--- src/rtl/alu_pkg.sv ---
// Shared encodings for the sequential ALU: legacy opcode mapping and FSM states.
package alu_pkg;

    localparam logic [1:0] OP_ADD = 2'b00;
    localparam logic [1:0] OP_SUB = 2'b01;
    localparam logic [1:0] OP_MUL = 2'b10;
    localparam logic [1:0] OP_DIV = 2'b11;

    typedef enum logic [1:0] {
        IDLE = 2'd0,
        BUSY = 2'd1,
        DONE = 2'd2
    } state_t;

endpackage

--- src/rtl/seq_muldiv_core.sv ---
// Iterative shift-add multiplier / restoring divider sharing one hi:lo register pair.
// After WIDTH iterations {hi, lo} holds the product, or {remainder, quotient}.
module seq_muldiv_core #(
    parameter int unsigned WIDTH = 8
) (
    input  logic               clk,
    input  logic               rst_n,
    input  logic               ena,
    input  logic               start,
    input  logic               is_div,
    input  logic               run,
    input  logic [WIDTH-1:0]   a,
    input  logic [WIDTH-1:0]   b,
    output logic               done_c,
    output logic [2*WIDTH-1:0] res_c
);

    localparam int unsigned CNT_W = $clog2(WIDTH);

    logic [WIDTH-1:0] hi_q, lo_q, opnd_q;
    logic [CNT_W-1:0] cnt_q;
    logic             div_q;

    logic [WIDTH-1:0] hi_nxt, lo_nxt, addend;
    logic [WIDTH:0]   msum, shifted;
    logic             ge;

    // One iteration; res_c exposes the post-iteration value so the final edge can latch it.
    always_comb begin
        addend  = lo_q[0] ? opnd_q : '0;
        msum    = {1'b0, hi_q} + {1'b0, addend};
        shifted = {hi_q, lo_q[WIDTH-1]};
        ge      = (shifted >= {1'b0, opnd_q});
        hi_nxt  = '0;
        lo_nxt  = '0;
        if (div_q) begin
            hi_nxt = ge ? WIDTH'(shifted - {1'b0, opnd_q}) : shifted[WIDTH-1:0];
            lo_nxt = {lo_q[WIDTH-2:0], ge};
        end else begin
            hi_nxt = msum[WIDTH:1];
            lo_nxt = {msum[0], lo_q[WIDTH-1:1]};
        end
    end

    assign done_c = run && (cnt_q == CNT_W'(WIDTH - 1));
    assign res_c  = {hi_nxt, lo_nxt};

    always_ff @(posedge clk or negedge rst_n) begin
        if (!rst_n) begin
            hi_q   <= '0;
            lo_q   <= '0;
            opnd_q <= '0;
            cnt_q  <= '0;
            div_q  <= 1'b0;
        end else if (ena) begin
            if (start) begin
                hi_q   <= '0;
                lo_q   <= a;
                opnd_q <= b;
                cnt_q  <= '0;
                div_q  <= is_div;
            end else if (run) begin
                hi_q  <= hi_nxt;
                lo_q  <= lo_nxt;
                cnt_q <= cnt_q + CNT_W'(1);
            end
        end
    end

endmodule

--- src/rtl/seq_alu.sv ---
// Handshaked unsigned ALU: single-cycle add/sub, iterative mul/div via seq_muldiv_core.
// result and flags hold their last value until the next accepted operation.
module seq_alu
    import alu_pkg::*;
#(
    parameter int unsigned WIDTH = 8
) (
    input  logic               clk,
    input  logic               rst_n,
    input  logic               ena,
    input  logic               in_valid,
    output logic               in_ready,
    input  logic [1:0]         op,
    input  logic [WIDTH-1:0]   a,
    input  logic [WIDTH-1:0]   b,
    output logic               out_valid,
    input  logic               out_ready,
    output logic [2*WIDTH-1:0] result,
    output logic               flag_zero,
    output logic               flag_carry,
    output logic               flag_dbz
);

    localparam int unsigned RW = 2 * WIDTH;

    state_t state_q, state_nxt;
    logic   [1:0] op_q;
    logic   accept, goes_busy, start_core, load_fast, load_core, core_done;
    logic   [RW-1:0] core_res, fast_res;
    logic   [WIDTH:0] sum, diff;
    logic   fast_carry, fast_dbz, fast_zero, core_zero;

    assign accept    = ena && in_valid && (state_q == IDLE);
    assign goes_busy = (op == OP_MUL) || ((op == OP_DIV) && (b != '0));

    always_ff @(posedge clk or negedge rst_n) begin
        if (!rst_n) begin
            state_q   <= IDLE;
            in_ready  <= 1'b1;
            out_valid <= 1'b0;
        end else if (ena) begin
            state_q   <= state_nxt;
            in_ready  <= (state_nxt == IDLE);
            out_valid <= (state_nxt == DONE);
        end
    end

    always_comb begin
        state_nxt = state_q;
        case (state_q)
            IDLE:    if (accept) state_nxt = goes_busy ? BUSY : DONE;
            BUSY:    if (ena && core_done) state_nxt = DONE;
            DONE:    if (ena && out_ready) state_nxt = IDLE;
            default: state_nxt = IDLE;
        endcase
    end

    always_comb begin
        start_core = accept && goes_busy;
        load_fast  = accept && !goes_busy;
        load_core  = ena && (state_q == BUSY) && core_done;
    end

    // Fast path: add, sub and divide-by-zero resolve at the accept edge.
    always_comb begin
        sum        = {1'b0, a} + {1'b0, b};
        diff       = {1'b0, a} - {1'b0, b};
        fast_res   = '0;
        fast_carry = 1'b0;
        fast_dbz   = 1'b0;
        case (op)
            OP_ADD: begin
                fast_res   = RW'(sum);
                fast_carry = sum[WIDTH];
            end
            OP_SUB: begin
                fast_res   = RW'(diff[WIDTH-1:0]);
                fast_carry = diff[WIDTH];
            end
            OP_DIV: begin
                fast_res = {a, {WIDTH{1'b1}}};
                fast_dbz = 1'b1;
            end
            default: ;
        endcase
        fast_zero = (fast_res[WIDTH-1:0] == '0);
        core_zero = (op_q == OP_MUL) ? (core_res == '0) : (core_res[WIDTH-1:0] == '0);
    end

    always_ff @(posedge clk or negedge rst_n) begin
        if (!rst_n) begin
            op_q       <= OP_ADD;
            result     <= '0;
            flag_zero  <= 1'b0;
            flag_carry <= 1'b0;
            flag_dbz   <= 1'b0;
        end else if (ena) begin
            if (accept) op_q <= op;
            if (load_fast) begin
                result     <= fast_res;
                flag_zero  <= fast_zero;
                flag_carry <= fast_carry;
                flag_dbz   <= fast_dbz;
            end else if (load_core) begin
                result     <= core_res;
                flag_zero  <= core_zero;
                flag_carry <= 1'b0;
                flag_dbz   <= 1'b0;
            end
        end
    end

    seq_muldiv_core #(.WIDTH(WIDTH)) u_core (
        .clk    (clk),
        .rst_n  (rst_n),
        .ena    (ena),
        .start  (start_core),
        .is_div (op == OP_DIV),
        .run    (state_q == BUSY),
        .a      (a),
        .b      (b),
        .done_c (core_done),
        .res_c  (core_res)
    );

endmodule

--- config.mk ---
export PLATFORM = asap7
export DESIGN_NAME = seq_alu
export DESIGN_NICKNAME = d
export VERILOG_FILES = /design/src/rtl/alu_pkg.sv /design/src/rtl/seq_muldiv_core.sv /design/src/rtl/seq_alu.sv
export SDC_FILE = /design/constraint.sdc
export NUM_CORES = 1
export LEC_CHECK = 0
export BUFFER_PORTS_ARGS = -buffer_cell BUFx3_ASAP7_75t_R
export CAP_MARGIN = 20
export CORE_UTILIZATION = 43
export CORNER = BC
export DETAILED_ROUTE_END_ITERATION = 16
export PLACE_DENSITY = 0.72
export SYNTH_ARGS = -nofsm -noshare
export SYNTH_HDL_FRONTEND = slang
export SYNTH_SLANG_ARGS = --single-unit
--- constraint.sdc ---
# times in ps, capacitances in fF
create_clock -name clk -period 460 [get_ports clk]
set_clock_uncertainty 5 [all_clocks]
set_input_delay 69 -clock clk [delete_from_list [all_inputs] [get_ports clk]]
set_output_delay 69 -clock clk [all_outputs]
set_load 2 [all_outputs]
Word level (Yosys, flattened, before mapping)
Index checks and enable logic that the tools add are counted.
- bits in latches: 0
- bits in read-only memories: 0
- input port bits: 23
- output and inout bits: 21
- word-level logic and storage cells: 78
- memory bits (writable): 0
- memories: 0
- bits in registers: 53
- $add $sub $neg: 5
- bitwise logic cells: 0
- equal/unequal tests: 8
- order comparisons: 1
- shift-type cells: 0
- multiplexer cells: 26
- reductions and logical operators: 25
- multiply operators: 0
- div/mod/pow operators: 0
- operator list (kind ; count):
    8-bit 2-to-1 mux ; 8
    16-bit case mux with 3 select lines ; 1
    16-bit 2-to-1 mux ; 2
    8-bit by 8-bit adder with 9-bit output ; 2
    16-bit zero test ; 1
    8-bit zero test ; 2
    2-bit equality test (second input constant) ; 5
    1-bit logical AND ; 10
    9-bit by 8-bit >= comparator with 1-bit output ; 1
    8-bit by 8-bit subtractor with 9-bit output ; 1
    2-bit 2-to-1 mux ; 4
    2-bit AND reduction ; 4
    8-bit nonzero test ; 1
    8-bit subtractor ; 1
    1-bit 2-to-1 mux ; 7
    2-bit zero test ; 3
    3-bit 2-to-1 mux ; 2
    2-bit case mux with 3 select lines ; 1
    2-bit by 1-bit equality test with 1-bit output (second input constant) ; 2
    2-bit nonzero test ; 2
    3-bit by 1-bit adder with 3-bit output (second input constant) ; 1
    3-bit equality test (second input constant) ; 1
    1-bit case mux with 2 select lines ; 1
    1-bit zero test ; 1
    1-bit logical OR ; 1

Depth between registers and ports, before layout
Gate-level depths: netlist of the first run.
- word-level depth: 7
- mapped depth: 16
- depth with buffers taken out: 16

Modules after synthesis
Synthesis of the first run repeated with hierarchy kept, for this count alone.
- cell total of the unflattened synthesis: 598
- area, all modules: 75.029 um^2
- by module, submodules not included (module ; area each (um^2) ; instances ; sequential area each (um^2) ; cells each):
    seq_muldiv_core ; 41.378 ; 1 ; 10.614 ; 324
    seq_alu ; 33.651 ; 1 ; 9.098 ; 274

Worst setup path after synthesis of the first run
OpenSTA, ideal clock, no wires.
- path kind: input -> register
- start: input port a[0]
- end: register flag_zero
- data arrival time: 339.6 ps
- buffers on the path: 0
- stages: 15
- required time: 439.7 ps
- path slack: 100.0 ps
- setup time: 15.3 ps
- cell sequence: INVx1 -> AND2x2 -> FAx1 -> INVx1 -> FAx1 -> FAx1 -> MAJx2 -> MAJx2 -> XNOR2x2 -> OR3x1 -> AND2x2 -> OR4x1 -> OA21x2 -> AND3x1 -> AOI221x1
- cells in the longest elaborated chain, start to end: 4
- elaborated cells between the ends (all ways): 5
- those cells by class: 2 x add/sub; 2 x mux; 1 x reduce/logical
- ends and longest elaborated chain (item ; RTL line ; RTL):
    start, declared ; seq_alu.sv:14 ; input logic [WIDTH-1:0] a,
    8-bit by 8-bit subtractor with 9-bit output or 8-bit by 8-bit adder with 9-bit output (tied branches) ; seq_alu.sv:67, seq_alu.sv:66 ;
    16-bit case mux with 3 select lines * ; seq_alu.sv:71 ; case (op)
    8-bit zero test * ; seq_alu.sv:86 ; fast_zero = (fast_res[WIDTH-1:0] == '0);
    1-bit 2-to-1 mux * ; seq_alu.sv:99 ; if (load_fast) begin
    end signal, assigned ; seq_alu.sv:101 ; flag_zero <= fast_zero;
    end signal, assigned ; seq_alu.sv:106 ; flag_zero <= core_zero;
    end, declared ; seq_alu.sv:19 ; output logic flag_zero,
Mark *: on every way between the ends. The rest lies on a longest branch, timed or not.
A chain may end at the register's enable or synchronous reset.

Worst setup path in the final report of the first run
- start: register u_core.lo_q[0]
- end: register flag_zero
- cells in the longest elaborated chain, start to end: 7
- elaborated cells between the ends (all ways): 9
- those cells by class: 1 x add/sub; 6 x mux; 2 x reduce/logical
- ends and longest elaborated chain (item ; RTL line ; RTL):
    start, declared ; seq_muldiv_core.sv:20 ; logic [WIDTH-1:0] hi_q, lo_q, opnd_q;
    start signal, assigned ; seq_muldiv_core.sv:64 ; lo_q <= lo_nxt;
    8-bit 2-to-1 mux ; seq_muldiv_core.sv:30 ; addend = lo_q[0] ? opnd_q : '0;
    8-bit by 8-bit adder with 9-bit output ; seq_muldiv_core.sv:31 ; msum = {1'b0, hi_q} + {1'b0, addend};
    8-bit 2-to-1 mux ; seq_muldiv_core.sv:36 ; if (div_q) begin
    16-bit zero test or 8-bit zero test (tied branches) ; seq_alu.sv:87 ; core_zero = (op_q == OP_MUL) ? (core_res == '0) : (core_res[WIDTH-1:0] == '0);
    1-bit 2-to-1 mux * ; seq_alu.sv:87 ;
    1-bit 2-to-1 mux * ; seq_alu.sv:104 ; end else if (load_core) begin
    1-bit 2-to-1 mux * ; seq_alu.sv:99 ;
Mark *: on every way between the ends. The rest lies on a longest branch, timed or not. The select of a mux whose other input is x is not followed.

==> results.md, run 1 <==
- Status: finished, final reports clean
- Die Footprint: 205 um^2
- Slew Limit Fails: 0
- Iter 0 DRT Violations: 138
- Gate Count Post-Synth: between 400 and 500
- Syn Area/Cell: about 0.13 um^2
- Die X-Extent: 14.3 um
- # setup viols final: 0
- Fin Setup TNS: 0 ps
- FMAX: 2.78 GHz
- Cell Pwr Density: 19700 nW/um^2
- Final nets: 601
- # Post-CTS Setup Buffers: 0
- GRT Resource Usage Total: approximately 8.7%
- Final Cell Area: a little over 70 um^2
- Min-delay src: ena
- First-pass GRT wire length: 2300 um
- Via count: 4857
- RSZ-0062 raised after global routing: no
- CTS Sinks: 52
- VDD IR max: 5.10 mV
- Fin crit share: 78.3%
- LEAKAGE: 40.1 nW
- Min-delay worst type: input pin to flip-flop
- Drt total wl: 1470 um
- H-tree Lvls: 2
- DIE HEIGHT: roughly 14 um
- Fraction of layout cells with a size suffix above 1: a little over a third
- Inserted Clock Buffers: 5
- Cts hold-fix bufs: 0
- Starting Density: between 40% and 50%
- Seq/Total Area, Yosys: 30.3%
- Clock transition at path regs: 22 ps
- Worst reg2reg path depth: 12
- Setup CP Type: flip-flop to flip-flop
- Crit Path Max Fanout: 20
- Worst setup EP type: flip-flop
- R2r setup slk: 100 ps
- Vias in the first global route: 4389
- Ys Warns: 1
- CTS Root Cell: BUFx4
- Hold depth: 2
- Data arrival time of the worst path: 385 ps
- R2r endpoint: flag_zero
- Yosys reg bits: 52
- Post-route ant nets: 0
- DR vias/cell: 7.36
- Hold Path Sink: in_ready
- Syn Std Cell Area: 65.1 um^2
- Synth top cells by count: INVx1 (60), DFFASRHQNx1 (52), AO21x1 (51), AND2x2 (37), OA21x2 (32)
- Pin count of the biggest net entering global routing: 53
- Pre-antenna DRT Iters: 4
- # rows: 45
- Synth-to-Final Area Change: 10.1%
- Netlist cell types: 44
- Post-DP HPWL: 1110 um
- Cts repair resizes: 0
- Final Hold Fails: 0
- Top_reg_cell synth: DFFASRHQNx1
- Core ar.: 149 um^2
- Top-count cell post-synth: INVx1
- Antenna Cells: 0
- Async SR Flop Fraction: 100%
- Post-Place Cell Area: 70.8 um^2
- Worst r2r src: u_core.lo_q[0]
- Slew headroom: a little under 60%
- Max-capacitance violation count: 0
- Final Critical Period: 360 ps
- Synth area leaders: DFFASRHQNx1 (30%), AO21x1 (6.9%), XNOR2x2 (5.7%)
- Synth top area share: 30.3%
- I/O pin count: 44
- Actual transition at the worst max-transition pin: 135 ps
- GR Overflow Total: 0
- I/O Buffers: 43
- WL/cell: 2.23 um
- Total Power: 1.41 mW
- # DRC: 0
- CP Launch Type: flip-flop
- CTS tree: done
- CP Data Required Time: slightly below 500 ps
- RePlAce Congestion: 0.552
- Yosys top cell by area: DFFASRHQNx1
- Clk buf depth: 2
- Worst skew pair latency: 45 ps
registers in the layout, indices dropped and copies added (netlist names):
signal / flops
flag_zero: 1
u_core.div_q: 1
in_ready: 1
u_core.cnt_q: 3
state_q: 1
u_core.hi_q: 8
u_core.lo_q: 8
op_q: 2
flag_dbz: 1
u_core.opnd_q: 8
flag_carry: 1
result: 16
out_valid: 1
final cells by class:
class / instances / area, um^2
Fill cell: 785 / 77.2
Multi-Input combinational cell: 350 / 39.5
Sequential cell: 52 / 19.7
Timing Repair Buffer: 45 / 3.94
Inverter: 63 / 2.80
Tap cell: 90 / 2.62
Tie cell: 52 / 2.27
Clock buffer: 7 / 0.816
Clock inverter: 1 / 0.0729
cell families after synthesis:
family          Yosys count  share of synthesized area, %
buf+inv                  96                          9.05
compound gates          150                          25.9
simple gates            137                          19.3
xor+xnor                 34                          8.51
flops                    52                          30.3
fa+ha+maj                29                          6.85
other cells               1                        0.0672
worst max-delay path: stages, from the launching register on:
cell         delay [ps]
DFFASRHQNx1          58
BUFx3                30
NOR2x1               19
FAx1                 38
AO221x1              28
OA21x2               18
OAI21x1               7
AND2x2               19
AO21x1               16
OA211x2              30
OR4x1                24
OR5x1                34
AOI221x1             13
per-layer routing:
metal / up-vias / global-route usage [%] / wire length, um
M2: 2752 / 20.9 / 539
M6: 0 / 0 / 0
M1: 1771 / - / -
M3: 305 / 17.9 / 743
M4: 29 / 1.97 / 166
M7: - / 0 / 0
M5: 0 / 1.28 / 21
metrics by stage:
step	hold WS [ps]	util, %	setup slack (ps)	std cells
floorplan	31.9	-	100	550
global placement	33.3	47.5	78.9	652
detailed placement	34.3	47.5	72.6	652
CTS	31.0	48.1	103	660
global route	30.9	48.1	88.9	660
finish	30.9	48.1	99.7	660
worst max path at each step:
stage / start / to
finish: u_core.lo_q[0] / flag_zero
global route: u_core.lo_q[0] / flag_zero
CTS: u_core.lo_q[0] / flag_zero
detailed placement: a[0] / flag_zero
global placement: a[0] / flag_zero
floorplan: a[0] / flag_zero
cells in the final DEF (no fill, tap or decap), types with 2 or more instances in the layout:
cell	synthesis	final
AOI22x1	4	4
OR2x2	8	8
AO31x2	2	2
NAND2x1	16	16
NAND3x1	3	3
OA22x2	4	4
AND2x2	37	37
XOR2x2	5	5
FAx1	9	9
AO32x1	10	10
TIEHIx1	1	52
INVx2	3	3
AO211x2	2	2
OA21x2	32	32
AO21x1	51	51
XNOR2x1	6	6
OR4x1	4	4
OAI21x1	8	8
OA211x2	8	8
NOR2x1	21	21
NAND2x2	2	2
OR3x1	22	22
AND3x1	14	14
AND4x1	6	6
OR5x1	2	2
AO22x1	2	2
AO221x1	11	11
BUFx3	1	45
AOI21x1	10	10
BUFx4	0	5
DFFASRHQNx1	52	52
INVx1	60	60
MAJx2	20	20
XNOR2x2	23	23
power by group:
group	internal [mW]	switching (mW)	leakage, nW	total [mW]
clock network	0.0449	0.0560	0.701	0.101
logic	0.503	0.426	33.4	0.929
registers	0.276	0.108	6.04	0.384
total	0.823	0.590	40.1	1.41
Note: power is estimated with default switching activity, not from simulation.
==> inputs of run 2 (changes only) <==
--- a/config.mk
+++ b/config.mk
@@ -5,12 +5,13 @@
 export SDC_FILE = /design/constraint.sdc
 export NUM_CORES = 1
 export LEC_CHECK = 0
+export ABC_AREA = 1
 export BUFFER_PORTS_ARGS = -buffer_cell BUFx3_ASAP7_75t_R
 export CAP_MARGIN = 20
 export CORE_UTILIZATION = 43
 export CORNER = BC
 export DETAILED_ROUTE_END_ITERATION = 16
-export PLACE_DENSITY = 0.72
+export PLACE_DENSITY = 0.74
 export SYNTH_ARGS = -nofsm -noshare
 export SYNTH_HDL_FRONTEND = slang
 export SYNTH_SLANG_ARGS = --single-unit
==> constraint.sdc (replaced) <==
# times in ps, capacitances in fF
create_clock -name clk -period 310 [get_ports clk]
set_clock_uncertainty 5 [all_clocks]
set_input_delay 46.5 -clock clk [delete_from_list [all_inputs] [get_ports clk]]
set_output_delay 46.5 -clock clk [all_outputs]
set_load 2 [all_outputs]
==> run 2 against run 1 <==
  * Largest cell class unchanged
  * Critical endpoint unchanged
  * Clock power is 34% higher
  * Critical path depth is 4 higher
  * First-iteration DRC count is 28% lower
==> results.md, run 2 <==
- Status: finished, final reports clean
- FMAX: 3.39 GHz
- Largest register by flop count: result
- Syn Std Cell Area: 68.0 um^2
- Synth area leaders: DFFASRHQNx1 (29%), NOR2x1 (9.0%), AOI21x1 (6.9%)
- First-pass GRT wire length: 2410 um
- Most common cell after layout, fill and taps aside: INVx1
- Final Hold Fails: 0
- Worst setup endpoint: flag_zero
- Worst r2r src: u_core.lo_q[0]
- LEAKAGE: 41.0 nW
- CP Data Required Time: 339 ps
- Data arrival time of the worst path: around 320 ps
- Post-Place Cell Area: 76.8 um^2
- Hold_ws: between 5 and 6 ps
- Ys Warns: 1
- Core ar.: 156 um^2
- Worst skew pair latency: 45 ps
- RePlAce Congestion: around 0.61
- Final Cell Area: 77.6 um^2
- Cts repair resizes: 0
- Final worst setup slack: between 10 and 15 ps
- CP peak stage delay: 58 ps
- Die X-Extent: 14.6 um
- DR vias/cell: 6.87
- R2r endpoint: flag_zero
- CP Cell Sequence: NOR2x1 > NAND2x1 > INVx1 > FAx1 > INVx1 > NAND2x1 > AOI21x1 > AOI21x1 > AOI21x1 > NAND2x1 > OAI21x1 > NOR2x1 > NAND2x1 > OAI21x1 > NAND2x1 > AOI21x1
- Place WS: -9.69 ps
- Cell Pwr Density: 32200 nW/um^2
- Syn Area/Cell: 0.121 um^2
- Gate Count Post-Synth: ~560
- Clk buf depth: 2
- Final Critical Period: 295 ps
- Actual transition at the worst max-transition pin: 134 ps
- Post-Route Utilization: around half
- RSZ-0062 raised after global routing: no
- Total Power: about 2.5 mW
- Die Footprint: roughly 210 um^2
- Vias in the first global route: 4903
- VDD IR max: roughly 7.4 mV
- Top-count cell post-synth: INVx1
- CTS Sinks: 52
- I/O pin count: between 40 and 50
- GRT Resource Usage Total: 8.85%
- Via count: 5219
- Register Area: 19.7 um^2
- Fin crit share: 95.3%
- Max-capacitance violation count: 0
- Synth top cells by count: INVx1 (98), NOR2x1 (70), DFFASRHQNx1 (52), AO21x1 (50), NAND2x1 (44)
- Max FFs per register: 16
- Antenna Cells: 0
- # DRC: 0
- Starting Density: 43.7%
- Yosys top cell by area: DFFASRHQNx1
- CTS tree: done
- Fraction of layout cells with a size suffix above 1: 24.0%
- Cts hold-fix bufs: 0
- Fillcell total: 832
- Worst reg2reg path depth: 16
- Post-route ant nets: 0
- Final nets: 699
- Slew Limit Fails: 0
- WL/cell: 1.96 um
- Synth top area share: 29.0%
- Crit Path Max Fanout: 4
- Iter 0 DRT Violations: 100
- Post-DP HPWL: 1240 um
- CP Launch Type: flip-flop
- Seq/Total Area, Yosys: 29.0%
- R2r setup slk: around 15 ps
- DIE HEIGHT: approximately 15 um
- CP max-delay cell: DFFASRHQNx1
- Pin count of the biggest net entering global routing: 53
- H-tree Lvls: 2
- Netlist cell types: 40
- Clock transition at path regs: around 23 ps
- Drt total wl: 1490 um
- GR Overflow Total: 0
- # setup viols final: 0
- # Post-CTS Setup Buffers: 0
- Synth-to-Final Area Change: 14.1%
- Inserted Clock Buffers: 5
- Worst setup EP type: flip-flop
- # rows: 46
- Min-delay worst type: input pin to asynchronous set/reset pin
- CTS Root Cell: BUFx4
- Critical Path Most Common Cell: NAND2x1
- Slew headroom: 58.2%
- Area of the multi-input gates: between 40 and 50 um^2
- Top_reg_cell synth: DFFASRHQNx1
- Yosys reg bits: 52
- Pre-antenna DRT Iters: 4
- Setup CP Type: flip-flop to flip-flop
- Async SR Flop Fraction: 100%
- Most frequent cells in the layout: INVx1 (98), NOR2x1 (70), BUFx3 (69)
- CP Launch Point: u_core.lo_q[0]
- I/O Buffers: 43
-- run 2: cell count changes after synthesis, sizes merged, moves of 16 or more --
cell,previous run,this run
MAJ,20,4
OR3,22,3
NOR2,21,74
NAND2,18,46
AOI21,10,40
XNOR2,29,4
OAI21,8,35
INV,63,101
-- run 2: how the worst min path moves through the flow --
stage | startpoint | to | slack (ps) | depth (start not counted)
finish | rst_n | result[10] | 6 | 1
global route | rst_n | result[11] | 8 | 1
CTS | b[3] | u_core.opnd_q[3] | 11 | 2
detailed placement | result[8] | result[8] | 34 | 1
global placement | result[8] | result[8] | 33 | 1
floorplan | rst_n | in_ready | 16 | 0
-- run 2: worst max-delay path: cells and delay by family, from the launching register on --
kind / cells / cell delay [ps]
AND/OR/NAND/NOR: 7 / 93
AO/OA/AOI/OAI: 6 / 77
flip-flops: 1 / 58
buffers and inverters: 2 / 24
adder cells (fa/ha/maj): 1 / 23
-- run 2: layout make-up --
class                   instances  area share, %
well taps                      92           3.46
clock buffers                   6          0.752
flip-flops and latches         52           25.4
repair buffers                 69           7.78
tie cells                      52           2.93
multi-input cells             386           53.6
clock inverters                 2          0.244
inverters                     101           5.81
-- run 2: cell families (layout without fill, tap and decap cells) --
family,Yosys count,after routing,share of synthesized area (%)
AO/OA/AOI/OAI,180,180,29.4
AND/OR/NAND/NOR,173,173,23.5
adder cells (fa/ha/maj),13,13,3.48
XOR/XNOR,20,20,4.74
other,1,52,0.0644
buffers and inverters,124,178,9.76
flip-flops,52,52,29.0
-- run 2: where the power goes --
part / total [mW] / internal, mW / switching [mW]
sequential: 0.549 / 0.432 / 0.118
combinational: 1.81 / 0.769 / 1.04
clock: 0.135 / 0.0480 / 0.0872
total: 2.50 / 1.25 / 1.25
-- run 2: metal layers --
| metal | up-vias | share of wire (%) | global-route usage (%) | wire, um |
|---|---|---|---|---|
| M1 | 1965 | - | - | - |
| M2 | 2823 | 35 | 21.0 | 523 |
| M3 | 383 | 49 | 17.6 | 723 |
| M4 | 48 | 13 | 2.49 | 196 |
| M5 | 0 | 3.0 | 1.99 | 45 |
| M6 | 0 | 0 | 0 | 0 |
| M7 | - | 0 | 0 | 0 |
-- run 2: metrics by stage --
| step | instances | TNS [ps] |
|---|---|---|
| finish | 760 | 0 |
| global route | 760 | 0 |
| CTS | 760 | 0 |
| detailed placement | 752 | -9.69 |
| global placement | 752 | -6.25 |
| floorplan | 614 | 0 |
==> inputs of run 3 (changes only) <==
--- a/config.mk
+++ b/config.mk
@@ -11,7 +11,10 @@
 export CORE_UTILIZATION = 43
 export CORNER = BC
 export DETAILED_ROUTE_END_ITERATION = 16
-export PLACE_DENSITY = 0.74
+export PLACE_DENSITY = 0.73
+export SLEW_MARGIN = 20
 export SYNTH_ARGS = -nofsm -noshare
 export SYNTH_HDL_FRONTEND = slang
+export SYNTH_HIERARCHICAL = 1
+export SYNTH_MINIMUM_KEEP_SIZE = 0
 export SYNTH_SLANG_ARGS = --single-unit
==> run 3 against run 2 <==
  * The run now ends with setup timing unresolved
  * Register-to-register slack worse by 18 ps
  * Non-clock buffer count is 25 higher
  * Core utilization is 0.99 points higher
==> results.md, run 3 <==
- Status: complete, but fails checks
- Failing checks: setup timing
- Syn Area/Cell: approximately 0.12 um^2
- Top_reg_cell synth: DFFASRHQNx1
- Final Hold Fails: 0
- Synth area leaders: DFFASRHQNx1 (25%), OAI21x1 (8.9%), NAND2x1 (8.1%)
- Yosys reg bits: 52
- Pin count of the biggest net entering global routing: 53
- Cts hold-fix bufs: 0
- Cell Pwr Density: 28600 nW/um^2
- Hold_ws: 7.92 ps
- H-tree Lvls: 2
- Synth top cells by count: INVx1 (122), NAND2x1 (72), NOR2x1 (65), AO21x1 (61), OAI21x1 (59)
- # rows: 49
- Actual transition at the worst max-transition pin: 135 ps
- CTS Sinks: 52
- Fraction of layout cells with a size suffix above 1: 26.4%
- Clk buf depth: 2
- R2r endpoint: flag_zero
- Die X-Extent: about 15 um
- Crit Path Max Fanout: 3
- # DRC: 0
- Async SR Flop Fraction: 100%
- Via count: a little under 6k
- Syn Std Cell Area: 77.4 um^2
- Largest register by flop count: result
- Slew Limit Fails: 0
- Clock transition at path regs: 24 ps
- Top-count cell post-synth: INVx1
- Worst r2r src: u_core/lo_q[0]
- Seq/Total Area, Yosys: about a quarter
- First-pass GRT wire length: roughly 2600 um
- Min-delay worst type: input pin to asynchronous set/reset pin
- Worst setup EP type: flip-flop
- Post-route ant nets: 0
- Ys Warns: 33
- RePlAce Congestion: between 0.6 and 0.7
- Gate Count Post-Synth: 667
- Core ar.: 176 um^2
- Data arrival time of the worst path: around 340 ps
- Synth-to-Final Area Change: 15.9%
- CP Data Required Time: roughly 340 ps
- Fillcell total: 945
- Most common cell after layout, fill and taps aside: INVx1
- Netlist cell types: 38
- Iter 0 DRT Violations: 85
- Synth top area share: 25.5%
- Final Critical Period: roughly 310 ps
- DR vias/cell: ~6.6
- Place WS: -5.86 ps
- GR Overflow Total: 0
- Starting Density: 43.8%
- Area of the multi-input gates: a little under 50 um^2
- Register Area: between 15 and 20 um^2
- Drt total wl: 1630 um
- FMAX: 3.19 GHz
- CTS Root Cell: BUFx4
- Worst reg2reg path depth: 17
- CTS tree: done
- Setup CP Type: flip-flop to flip-flop
- Post-DP HPWL: roughly 1400 um
- WL/cell: 1.83 um
- RSZ-0062 raised after global routing: yes
- Yosys top cell by area: DFFASRHQNx1
- Post-layout instance count excluding filler cells: 890
- VDD IR max: around 7.6 mV
- CP Launch Type: flip-flop
- Dpl cells: 873
- Max FFs per register: 16
- R2r setup slk: -4 ps
- I/O pin count: 44
- Die Footprint: 238 um^2
- Pre-antenna DRT Iters: 4
- Final worst setup slack: -3.77 ps
- Vias in the first global route: around 5.3k
- Most frequent cells in the layout: INVx1 (119), BUFx3 (90), NAND2x1 (71)
- I/O Buffers: 43
- Inserted Clock Buffers: 5
- Final nets: 819
- Slew headroom: 57.9%
- DIE HEIGHT: ~15 um
- LEAKAGE: 51.2 nW
- Fin crit share: 101%
- Max-capacitance violation count: 0
- # setup viols final: 1
- GRT Resource Usage Total: around 8.4%
- Worst skew pair latency: 47 ps
- Antenna Cells: 0
[run 3: changes by cell type in the layout (fill, tap and decap cells not counted), sizes merged, moves of 24 or more]
cell   delta
INV      +34
NAND2    +34
BUF      +24
OAI21    +24
[run 3: area by class of cell]
type                    count  share of cell area (%)
flip-flops and latches     52                    22.0
well taps                  98                    3.19
multi-input cells         451                    54.7
inverters                 135                    7.02
repair buffers             94                    9.43
tie cells                  52                    2.54
clock inverters             3                   0.585
clock buffers               5                   0.569
[run 3: per-stage QoR]
stage	utilization, %	TNS (ps)	total power [mW]	area, um^2
after floorplan	-	-2.15	2.04	79.7
final	50.8	-3.77	2.56	89.7
after CTS	50.7	0	2.56	89.5
after global routing	50.8	-13.7	2.66	89.7
after global placement	49.7	-2.65	2.37	87.8
after detailed placement	49.7	-5.86	2.38	87.8
[run 3: logic make-up (layout without fill, tap and decap cells)]
family                     count (synthesis)  after routing  synth area share (%)
adders and majority gates                  5              5                  1.32
buffers and inverters                    162            237                  11.2
DFF                                       52             52                  25.5
and+or+nand+nor                          215            215                  26.9
AOI/OAI and AO/OA                        200            200                  28.5
other                                      2             52                 0.113
xor gates and xnor gates                  31             31                  6.44
[run 3: worst max path at each step]
stage / start / end
after global placement: u_core/lo_q[0] / flag_zero
final: u_core/lo_q[0] / flag_zero
after CTS: u_core/lo_q[0] / flag_zero
after global routing: u_core/lo_q[0] / flag_zero
after detailed placement: u_core/lo_q[0] / flag_zero
after floorplan: u_core/hi_q[0] / flag_zero
[run 3: timing repair]
item,in CTS,in global routing
setup buffers,7,2
pin swaps,4,2
endpoints found under the setup margin,1,1
gates resized for setup,4,0
[run 3: power by group]
group          leakage (nW)  internal, mW  switching (mW)
logic                  44.5         0.834            1.06
registers              6.04         0.419           0.105
clock network         0.627        0.0477          0.0985
[run 3: critical path, cell delays in order, from the launching register on]
cell and delay, ps:
DFFASRHQNx1 53, BUFx3 22, NOR2x2 9, NAND2x2 7, OAI21x1 15, AOI21x1 12, INVx2 10, FAx1 31
AND2x2 18, INVx2 7, OAI21x1 8, INVx1 7, INVx1 8, AND4x1 20, AND5x1 28, OAI21x1 8
AO21x1 18, AOI21x1 8
[run 3: metal layers]
| metal | wire, um | vias up | GRT usage, % |
|---|---|---|---|
| M1 | - | 2289 | - |
| M2 | 646 | 3205 | 21.4 |
| M3 | 778 | 332 | 16.4 |
| M4 | 175 | 35 | 1.47 |
| M5 | 30 | 0 | 1.47 |
| M6 | 0 | 0 | 0 |
| M7 | 0 | - | 0 |
